===== config.mk =====
export PLATFORM = ihp-sg13g2
export DESIGN_NAME = seq_detector_param
export DESIGN_NICKNAME = d
export VERILOG_FILES = /design/src/rtl/seq_detector_param.sv
export SDC_FILE = /design/constraint.sdc
export NUM_CORES = 1
export LEC_CHECK = 0
export BUFFER_PORTS_ARGS = -buffer_cell sg13g2_buf_2
export CORE_AREA = 25 25 108 111
export CTS_CLUSTER_DIAMETER = 60
export DETAILED_ROUTE_END_ITERATION = 8
export DIE_AREA = 0 0 133 136
export REMOVE_ABC_BUFFERS = 1
export SLEW_MARGIN = 20
export SYNTH_ARGS = -nofsm -noshare
export SYNTH_HDL_FRONTEND = slang
export SYNTH_SLANG_ARGS = --single-unit

===== constraint.sdc =====
create_clock -name clk -period 1.35 [get_ports clk]
set_input_delay 0.135 -clock clk [delete_from_list [all_inputs] [get_ports clk]]
set_output_delay 0.135 -clock clk [all_outputs]
set_load 0.02 [all_outputs]

===== src/rtl/seq_detector_param.sv =====
// seq_detector_param
//
// Serial pattern detector with a runtime-loadable pattern, runtime-selectable
// overlapping / non-overlapping matching and a saturating match counter.
//
// Ports
//   clk          : clock, rising edge
//   rst          : synchronous active-high reset
//   din          : serial data bit
//   din_valid    : din is sampled only when high
//   cfg_we       : load cfg_pattern / cfg_overlap (wins over sampling)
//   cfg_pattern  : new pattern, MSB is the first bit received
//   cfg_overlap  : 1 = overlapping matches, 0 = non-overlapping
//   cnt_clr      : clear the match counter
//   y            : registered one-cycle match pulse
//   match_count  : saturating match count
//   count_sat    : high while match_count is at its maximum

module seq_detector_param #(
   parameter int                 PAT_LEN   = 4,
   parameter int                 CNT_W     = 8,
   parameter logic [PAT_LEN-1:0] PAT_RESET = 4'b1011,
   parameter logic               OVL_RESET = 1'b1
) (
   input  logic               clk,
   input  logic               rst,
   input  logic               din,
   input  logic               din_valid,
   input  logic               cfg_we,
   input  logic [PAT_LEN-1:0] cfg_pattern,
   input  logic               cfg_overlap,
   input  logic               cnt_clr,
   output logic               y,
   output logic [CNT_W-1:0]   match_count,
   output logic               count_sat
);

   localparam int FILL_W = $clog2(PAT_LEN + 1);
   localparam logic [FILL_W-1:0] FILL_FULL = FILL_W'(PAT_LEN);
   localparam logic [FILL_W-1:0] FILL_MIN  = FILL_W'(PAT_LEN - 1);
   localparam logic [CNT_W-1:0]  CNT_MAX   = '1;

   logic [PAT_LEN-1:0] pat_reg;
   logic               ovl_reg;
   logic [PAT_LEN-1:0] hist;
   logic [FILL_W-1:0]  fill;

   logic               sample;
   logic [PAT_LEN-1:0] hist_next;
   logic               match;

   // The completing bit is compared before it lands in hist, so y can be
   // registered on the same edge that samples it.
   assign sample    = din_valid & ~cfg_we;
   assign hist_next = {hist[PAT_LEN-2:0], din};
   assign match     = sample && (fill >= FILL_MIN) && (hist_next == pat_reg);

   always_ff @(posedge clk) begin
      if (rst) begin
         pat_reg <= PAT_RESET;
         ovl_reg <= OVL_RESET;
         hist    <= '0;
         fill    <= '0;
         y       <= 1'b0;
      end else begin
         y <= match;
         if (cfg_we) begin
            pat_reg <= cfg_pattern;
            ovl_reg <= cfg_overlap;
            fill    <= '0;
         end else if (din_valid) begin
            hist <= hist_next;
            if (match && !ovl_reg)
               fill <= '0;
            else if (fill != FILL_FULL)
               fill <= fill + FILL_W'(1);
         end
      end
   end

   // A clear coinciding with a match leaves a count of one so the match
   // is not lost.
   always_ff @(posedge clk) begin
      if (rst)
         match_count <= '0;
      else if (cnt_clr)
         match_count <= match ? CNT_W'(1) : '0;
      else if (match && match_count != CNT_MAX)
         match_count <= match_count + CNT_W'(1);
   end

   assign count_sat = (match_count == CNT_MAX);

endmodule


=== Word level (Yosys, flattened, before mapping) ===
Index checks and enable logic that the tools add are counted.

* Flip-flop bits (word level): 20
* Word-level logic and storage cells: 30

* $add $sub $neg: 2
* Order comparisons: 1
* Equality and inequality tests: 4
* Muxes and demuxes: 5
* Bitwise operators: 2
* Reductions and logical operators: 10

{| class="wikitable"
|+ Operator list
! operator !! number
|-
| $mux 8 || 2
|-
| $add 8x1->8 const B || 1
|-
| $eq 8x8->1 const B || 1
|-
| $ne 8x8->1 const B || 1
|-
| $mux 3 || 2
|-
| $eq 4x4->1 || 1
|-
| $logic_and 1x1->1 || 4
|-
| $reduce_and 2->1 || 2
|-
| $reduce_bool 2->1 || 2
|-
| $add 3x1->3 const B || 1
|-
| $ge 3x2->1 const B || 1
|-
| $ne 3x3->1 const B || 1
|-
| $reduce_or 2->1 || 1
|-
| $and 1x1->1 || 1
|-
| $logic_not 1->1 || 1
|-
| $mux 1 || 1
|-
| $not 1->1 || 1
|}

=== Depth between registers and ports, before layout ===
Gate-level depths: netlist (run 1).

* Word-level depth: 7
* Depth in mapped cells: 5

=== Worst setup path after synthesis (run 1) ===
No wires, ideal clock.

* Path type: flip-flop to flip-flop
* From: register match_count[1]
* To: register match_count[0]
* Setup time: 0.118 ns
* Arrival: 1.016 ns
* Required time: 1.232 ns
* Path slack: 0.216 ns
* Stages on the path, launching flop included: 5
* Path buffers: 0
* Period minus slack after synthesis: 1.134 ns
* Cells stage by stage: dfrbpq_1 nand4_1 nor2_2 or4_1 and3_1

* Longest elaborated chain between the ends: 3

{| class="wikitable"
|+ Ends and longest elaborated chain
! item !! line !! RTL
|-
| from (decl) || 34 || <nowiki>output logic [CNT_W-1:0] match_count,</nowiki>
|-
| from (signal assigned) || 87 || <nowiki>match_count <= match ? CNT_W'(1) : '0;</nowiki>
|-
| from (signal assigned) || 89 || <nowiki>match_count <= match_count + CNT_W'(1);</nowiki>
|-
| $ne 8x8->1 || 88 || <nowiki>else if (match && match_count != CNT_MAX)</nowiki>
|-
| $logic_and 1x1->1 || 88 ||
|-
| $reduce_bool 2->1 (no line) || n/a ||
|}

Every way passes these cells.
A chain may end at the register's enable or synchronous reset.

=== Final worst setup path (run 1) ===
* From: register hist[1]
* To: register match_count[4]

* Longest elaborated chain between the ends: 4

{| class="wikitable"
|+ Ends and longest elaborated chain
! item !! line !! RTL
|-
| from (decl) || 45 || <nowiki>logic [PAT_LEN-1:0] hist;</nowiki>
|-
| from (signal assigned) || 72 || <nowiki>hist <= hist_next;</nowiki>
|-
| $eq 4x4->1 || 56 || <nowiki>assign match = sample && (fill >= FILL_MIN) && (hist_next == pat_reg);</nowiki>
|-
| $logic_and 1x1->1 || 56 ||
|-
| $logic_and 1x1->1 || 88 ||
|-
| $reduce_bool 2->1 (no line) || n/a ||
|}

Every way passes these cells.

==> results of run 1 <==
[worst max-delay path: stages (launching register included)]
cell	delay (ns)
dfrbpq_1	0.21
xnor2_1	0.10
nand4_1	0.22
buf_2	0.19
nor4_2	0.15
mux2_1	0.18
[kinds of logic (layout without fill, tap and decap cells)]
group,count (synthesis),after routing,share of synthesized area [%]
simple gates,68,68,33.4
flops,20,20,49.2
compound gates,11,11,5.29
buf+inv,10,35,3.56
xor+xnor,5,5,3.65
mux,5,5,4.56
other cells,1,20,0.365
[through the flow]
step / util (%) / cells
after floorplan: - / 134
after global placement: 33.6 / 159
after detailed placement: 33.6 / 159
after CTS: 34.6 / 164
after global routing: 34.6 / 164
final: 34.6 / 164
[synth_stat cells, drive strengths merged]
cell type	count	share of area (%)
a21oi	5	2.3
a221oi	1	0.73
and2	5	2.3
and3	1	0.64
and4	1	0.73
buf	5	2.2
dfrbpq	20	49
inv	5	1.4
mux2	5	4.6
nand2	15	5.5
nand2b	9	4.1
nand3	9	4.1
nand4	4	2.2
nor2	9	3.5
nor2b	2	1.1
nor3	4	1.8
nor4	6	5.5
o21ai	5	2.3
or2	1	0.46
or4	2	1.5
tiehi	1	0.36
xnor2	4	2.9
xor2	1	0.73
[routing by layer]
metal   GRT usage, %  wire length (um)
Metal5             0                 0
Metal4             0                36
Metal3          4.77              1750
Metal2          6.07              1720
[worst paths after layout]
check	start	end	slack, ns	depth (start not counted)
worst min-delay path	rst	fill[2]	0.12	2
worst min register to register	hist[2]	hist[2]	0.32	2
worst max-delay path	hist[1]	match_count[4]	0.18	5
worst max register to register	hist[1]	match_count[4]	0.18	5
[cell type report]
class	count	area, um^2	area share, %
Clock buffer	5	72.6	3.05
Inverter	5	27.2	1.15
Multi-Input combinational cell	89	933	39.2
Sequential cell	20	980	41.2
Tie cell	20	145	6.11
Timing Repair Buffer	25	220	9.24
[power groups by stage]
stage	clock network (uW)	registers, uW	logic (uW)
6_report	262	812	57.1
5_1_grt	296	812	63.8
4_1_cts	273	812	56.8
3_5_place_dp	0	821	56.3
3_3_place_gp	0	821	55.3
2_1_floorplan	0	820	32.6
==> flow_summary.yaml, run 1 <==
run_status:
  status: "finished clean"
routing:
  wl_mm: 3.51
  vias: 877
  drc_errors: 0
  wl_per_cell_um: 21.4
  ant_nets: 0
  drt_pass1_iterations: 4
  dr.first_iter.drc_count: 32
  vias_per_cell: 5.35
placement:
  gp_congestion: 0.500
  dpl.hpwl_mm: 2.79
  preCtsSetupSlack_ns: 0.139
  postPlaceCellArea_um2: 2300
  port_buffers: 20
flow_run:
  maxCapViolations: 0
global_routing:
  grt_pass1_wl_mm: 5.26
  antenna_found_initial: 0
  grt_pass1_vias: 865
  grt_max_degree: 9
  grt_usage_pct: 2.67
  overflow: 0
clocking:
  cts_setup_buffers: 0
  cts_tree: "built"
  clk_pin_slew_ns: 0.04
  cts_sinks: 20
  root_buffer: "buf_4"
  clock_latency_ns: 0.18
  htreeDepth: 2
  clock_path_buffers: 2
  cts_buffers: 5
  ctsHoldBuffers: 0
  cts.repair.resized: 0
timing:
  timing.setup.tns_ns: 0
  worst_pin_slew_ns: 0.274
  rsz0062_at_grt: "no"
  final_max_slew_viol_count: 0
  period_needed_ns: 1.17
  fin_skew_ns: 0.00335
  hold_slack_ns: 0.125
  setup_viol: 0
  max_freq_mhz: 858
  fin_crit_sh_pct: 86.3
  fin_ws_ns: 0.185
  drv_fanout: 0
  hold_viol_final: 0
  slew_headroom_pct: 89.1
setup_path:
  crit_path_start_kind: "register"
  required_ns: 1.42
  crit_type: "register to register"
  arrival_ns: 1.23
  path_max_fanout: 8
  worst_setup_path_end_kind: "register"
synthesis:
  ys.warnings.count: 1
  syn_area_um2: 1990
  syn_area_per_cell_um2: 16.6
  synth_cell_types: 28
  ys_ff_latch: 20
  synth.yosys.seq_area_share_pct: 49.2
  synthesis.instances: 120
die:
  initial_utilization_pct: 29.0
  io_pins: 21
  taps: 0
  dieHeight_um: 136
  coreArea_um2: 6870
  die_x_um: 133
  dieArea_um2: 18100
  rows: 22
power:
  vdd_ir_drop_max_uv: 2180
  power.density_nw_per_um2: 476
  p_int_uw: 966
  clkPwrFrac_pct: 23.2
  swShare_pct: 14.6
  p_seq_share_pct: 71.8
  power_uw: 1130
  combPwrFrac_pct: 5.0
  p_leak_uw: 0.287
  power_switching_uw: 165
finish:
  num-fill-cells: 453
  layout_commonest_cell: "buf_2"
  drive_gt1_share_pct: 20.1
  layout_common_cells: "21 x buf_2, 20 x dfrbpq_1, 20 x tiehi, 15 x nand2_1"
  largest_reg_flops: 8
  syn_to_final_growth_pct: 19.4
  nets: 177
  antennaDiodeCount: 0
  fin_area_um2: 2380
worst_hold_path:
  hold_class: "input port to register"
No activity file was read; power rests on OpenSTA's default activity.
==> run 2, diff against run 1 <==
- CTS_BUF_LIST: not set -> sg13g2_buf_8
==> flow_summary.yaml, run 2 (same netlist as run 1, synthesis figures left out) <==
timing:
  max_freq_mhz: 859
  timing.setup.tns_ns: 0
  fin_skew_ns: 0.00217
  rsz0062_at_grt: "no"
  slew_headroom_pct: 88.7
  final_max_slew_viol_count: 0
  period_needed_ns: 1.16
  hold_viol_final: 0
  worst_pin_slew_ns: 0.283
  drv_fanout: 0
  fin_ws_ns: 0.186
  setup_viol: 0
  fin_crit_sh_pct: 86.3
finish:
  instances_no_fill: 164
  largest_reg_flops: 8
  syn_to_final_growth_pct: 21.7
  nets: 177
  antennaDiodeCount: 0
  layout_commonest_cell: "buf_2"
  drive_gt1_share_pct: 20.1
  layout_common_cells: "21 x buf_2, 20 x dfrbpq_1, 20 x tiehi, 15 x nand2_1"
setup_path:
  cp_slowest_cell: "nand4_1"
  crit_family: "simple AND/OR/NAND/NOR gates"
  r2r-end: "match_count[4]"
  worst_setup_path_end_kind: "register"
  path_max_fanout: 8
  reg2regPathDepth: 5
  path_cells: "xnor2_1 > nand4_1 > buf_2 > nor4_2 > mux2_1"
  timing.rr.start: "hist[1]"
  crit_type: "register to register"
  arrival_ns: 1.19
  cpPeakStageDelay_ns: 0.22
  crit_path_start_kind: "register"
  rrSetupSlack_ns: 0.19
  path_buf_inv: 1
  required_ns: 1.37
clocking:
  clock_latency_ns: 0.14
  cts_sinks: 20
  root_buffer: "buf_8"
  clock_path_buffers: 2
  clk_pin_slew_ns: 0.03
  cts_buffers: 5
  htreeDepth: 2
  cts_setup_buffers: 0
  cts.repair.resized: 0
  ctsHoldBuffers: 0
  cts_tree: "built"
die:
  io_pins: 21
  coreArea_um2: 6870
  rows: 22
  die_x_um: 133
  taps: 0
  initial_utilization_pct: 29.0
  dieArea_um2: 18100
  dieHeight_um: 136
power:
  power.density_nw_per_um2: 535
  power_uw: 1300
  p_leak_uw: 0.286
  vdd_ir_drop_max_uv: 10900
worst_hold_path:
  hold_class: "input port to register"
  hold_depth: 2
  worstHoldStart: "rst"
  min_to: "fill[2]"
global_routing:
  grt_usage_pct: 2.74
  grt_max_degree: 9
  overflow: 0
  grt_pass1_vias: 867
  antenna_found_initial: 0
  grt_pass1_wl_mm: 5.26
placement:
  dp_cells: 159
  preCtsSetupSlack_ns: 0.139
  dpl.hpwl_mm: 2.79
  port_buffers: 20
  gp_congestion: 0.500
routing:
  drt_pass1_iterations: 4
  vias: 876
  wl_mm: 3.53
  vias_per_cell: 5.34
  ant_nets: 0
  dr.first_iter.drc_count: 35
  drc_errors: 0
  wl_per_cell_um: 21.5
flow_run:
  maxCapViolations: 0
run_status:
  status: "finished clean"
-- run 2: cell types whose count changed in the layout (fill, tap and decap cells not counted) --
| cell | delta |
|---|---|
| buf_8 | +5 |
| buf_4 | -5 |
-- run 2: how the worst max path moves through the flow --
stage | slack, ns | endpoint | cells past startpoint | from
after floorplan | 0.03 | match_count[6] | 4 | hist[1]
after global placement | 0.14 | match_count[5] | 6 | din_valid
after detailed placement | 0.14 | match_count[4] | 6 | din_valid
after CTS | 0.17 | match_count[4] | 5 | hist[1]
after global routing | 0.08 | match_count[5] | 5 | hist[1]
final | 0.19 | match_count[4] | 5 | hist[1]
-- run 2: per-layer routing --
metal / GRT usage, % / vias up / wire, um
Metal1: - / 502 / -
Metal2: 6.28 / 364 / 1750
Metal3: 4.84 / 10 / 1760
Metal4: 0 / 0 / 25
Metal5: 0 / - / 0
-- run 2: per-stage QoR --
stage / cell area (um^2) / utilization [%] / hold slack (ns)
after detailed placement: 2300 / 33.6 / 0.307
after global routing: 2420 / 35.3 / 0.182
after global placement: 2300 / 33.6 / 0.302
after floorplan: 2080 / - / 0.188
final: 2420 / 35.3 / 0.169
after CTS: 2420 / 35.3 / 0.174
-- run 2: layout make-up --
cell class	count	area [um^2]
fill	450	4440
sequential	20	980
multi-input combinational	89	933
timing repair buffer	25	220
tie	20	145
clock buffer	5	118
inverter	5	27.2
-- run 2: power breakdown --
| group | internal, uW | switching, uW |
|---|---|---|
| Sequential | 809 | 6.12 |
| Clock | 272 | 151 |
| Combinational | 23.6 | 33.2 |
==> run 3, diff against run 2 <==
- CORE_AREA: 25 25 108 111 -> 18 18 101 104
- DIE_AREA: 0 0 133 136 -> 0 0 119 122
==> flow_summary.yaml, run 3 (same netlist as run 1, synthesis figures left out) <==
setup_path:
  reg2regPathDepth: 6
  rrSetupSlack_ns: 0.19
  crit_path_start_kind: "register"
  cpPeakStageDelay_ns: 0.20
  cp_slowest_cell: "dfrbpq_1"
  startpoint: "hist[1]"
  crit_family: "simple AND/OR/NAND/NOR gates"
  crit_type: "register to register"
  path_cells: "xnor2_1 > nand4_1 > buf_2 > buf_1 > nor3_1 > mux2_1"
  path_max_fanout: 6
  required_ns: 1.37
  arrival_ns: 1.18
  r2r-end: "match_count[5]"
  timing.rr.start: "hist[1]"
  worst_setup_path_end_kind: "register"
  path_buf_inv: 2
global_routing:
  grt_max_degree: 9
  overflow: 0
  grt_usage_pct: 3.67
  grt_pass1_wl_mm: 5.62
  antenna_found_initial: 0
  grt_pass1_vias: 913
worst_hold_path:
  hold_class: "input port to register"
  hold_depth: 3
  worstHoldStart: "cfg_pattern[2]"
  min_to: "pat_reg[2]"
routing:
  drc_errors: 0
  dr.first_iter.drc_count: 58
  drt_pass1_iterations: 4
  wl_per_cell_um: 20.8
  wl_mm: 3.49
  vias_per_cell: 5.45
  ant_nets: 0
  vias: 916
clocking:
  htreeDepth: 2
  cts_tree: "built"
  cts_buffers: 5
  clock_latency_ns: 0.14
  clock_path_buffers: 2
  clk_pin_slew_ns: 0.03
  cts.repair.resized: 0
  cts_sinks: 20
  root_buffer: "buf_8"
  ctsHoldBuffers: 0
timing:
  fin_crit_sh_pct: 85.9
  setup_viol: 0
  timing.setup.tns_ns: 0
  hold_slack_ns: 0.171
  rsz0062_at_grt: "no"
  drv_fanout: 0
  worst_pin_slew_ns: 0.269
  final_max_slew_viol_count: 0
  period_needed_ns: 1.16
  slew_headroom_pct: 89.3
  hold_viol_final: 0
  max_freq_mhz: 862
  fin_skew_ns: 0.00149
die:
  coreArea_um2: 6870
  dieHeight_um: 122
  dieArea_um2: 14500
  taps: 0
  die_x_um: 119
  io_pins: 21
  rows: 22
  initial_utilization_pct: 29.0
finish:
  syn_to_final_growth_pct: 23.2
  fin_area_um2: 2450
  layout_commonest_cell: "buf_2"
  layout_common_cells: "21 x buf_2, 20 x dfrbpq_1, 20 x tiehi, 15 x nand2_1"
  largest_reg_flops: 8
  antennaDiodeCount: 0
  nets: 181
  drive_gt1_share_pct: 19.6
placement:
  gp_congestion: 0.476
  postPlaceCellArea_um2: 2320
  dpl.hpwl_mm: 2.60
  port_buffers: 20
power:
  vdd_ir_drop_max_uv: 3000
  p_leak_uw: 0.281
  power.density_nw_per_um2: 529
  power_uw: 1300
flow_run:
  maxCapViolations: 0
run_status:
  status: "finished clean"
[run 3: cell types whose count changed in the layout (fill, tap and decap cells not counted)]
cell	delta
buf_1	+4
[run 3: final cells by class]
| type | instances | area [um^2] |
|---|---|---|
| Fill cell | 469 | 4410 |
| Sequential cell | 20 | 980 |
| Multi-Input combinational cell | 89 | 933 |
| Timing Repair Buffer | 29 | 249 |
| Tie cell | 20 | 145 |
| Clock buffer | 5 | 118 |
| Inverter | 5 | 27.2 |
[run 3: power by group]
| group | internal (uW) | total [uW] | switching [uW] |
|---|---|---|---|
| Sequential | 809 | 815 | 6.12 |
| Clock | 272 | 422 | 149 |
| Combinational | 24.5 | 58.7 | 34.1 |
[run 3: worst register-to-register path, stage delays in order (launching register included)]
cell and delay (ns):
dfrbpq_1 0.20, xnor2_1 0.11, nand4_1 0.10, buf_2 0.11, buf_1 0.16, nor3_1 0.18, mux2_1 0.19
[run 3: worst max-delay path by stage]
| stage | to | slack (ns) | cells after the start |
|---|---|---|---|
| after floorplan | match_count[6] | 0.03 | 4 |
| after global placement | match_count[5] | 0.12 | 6 |
| after detailed placement | match_count[5] | 0.05 | 6 |
| after CTS | match_count[5] | 0.07 | 5 |
| after global routing | match_count[5] | 0.09 | 6 |
| final | match_count[5] | 0.19 | 6 |
[run 3: repair_timing]
action	4_1_cts	5_1_grt
endpoints found under the hold margin	0	0
setup buffers	0	2
endpoints found under the setup margin	0	4
[run 3: per-stage QoR]
stage | std cells | worst slack [ns] | util (%)
after floorplan | 134 | 0.0286 | -
after global placement | 161 | 0.120 | 33.7
after detailed placement | 161 | 0.0539 | 33.7
after CTS | 166 | 0.0670 | 35.5
after global routing | 168 | 0.0926 | 35.7
final | 168 | 0.190 | 35.7
[run 3: layer usage]
layer | wire length [um] | global-route usage (%) | share of wire (%) | up-vias
Metal5 | 0 | 0 | 0 | -
Metal4 | 28 | 0 | 0.80 | 0
Metal3 | 1610 | 5.75 | 46 | 13
Metal2 | 1850 | 9.45 | 53 | 395
Metal1 | - | - | - | 508
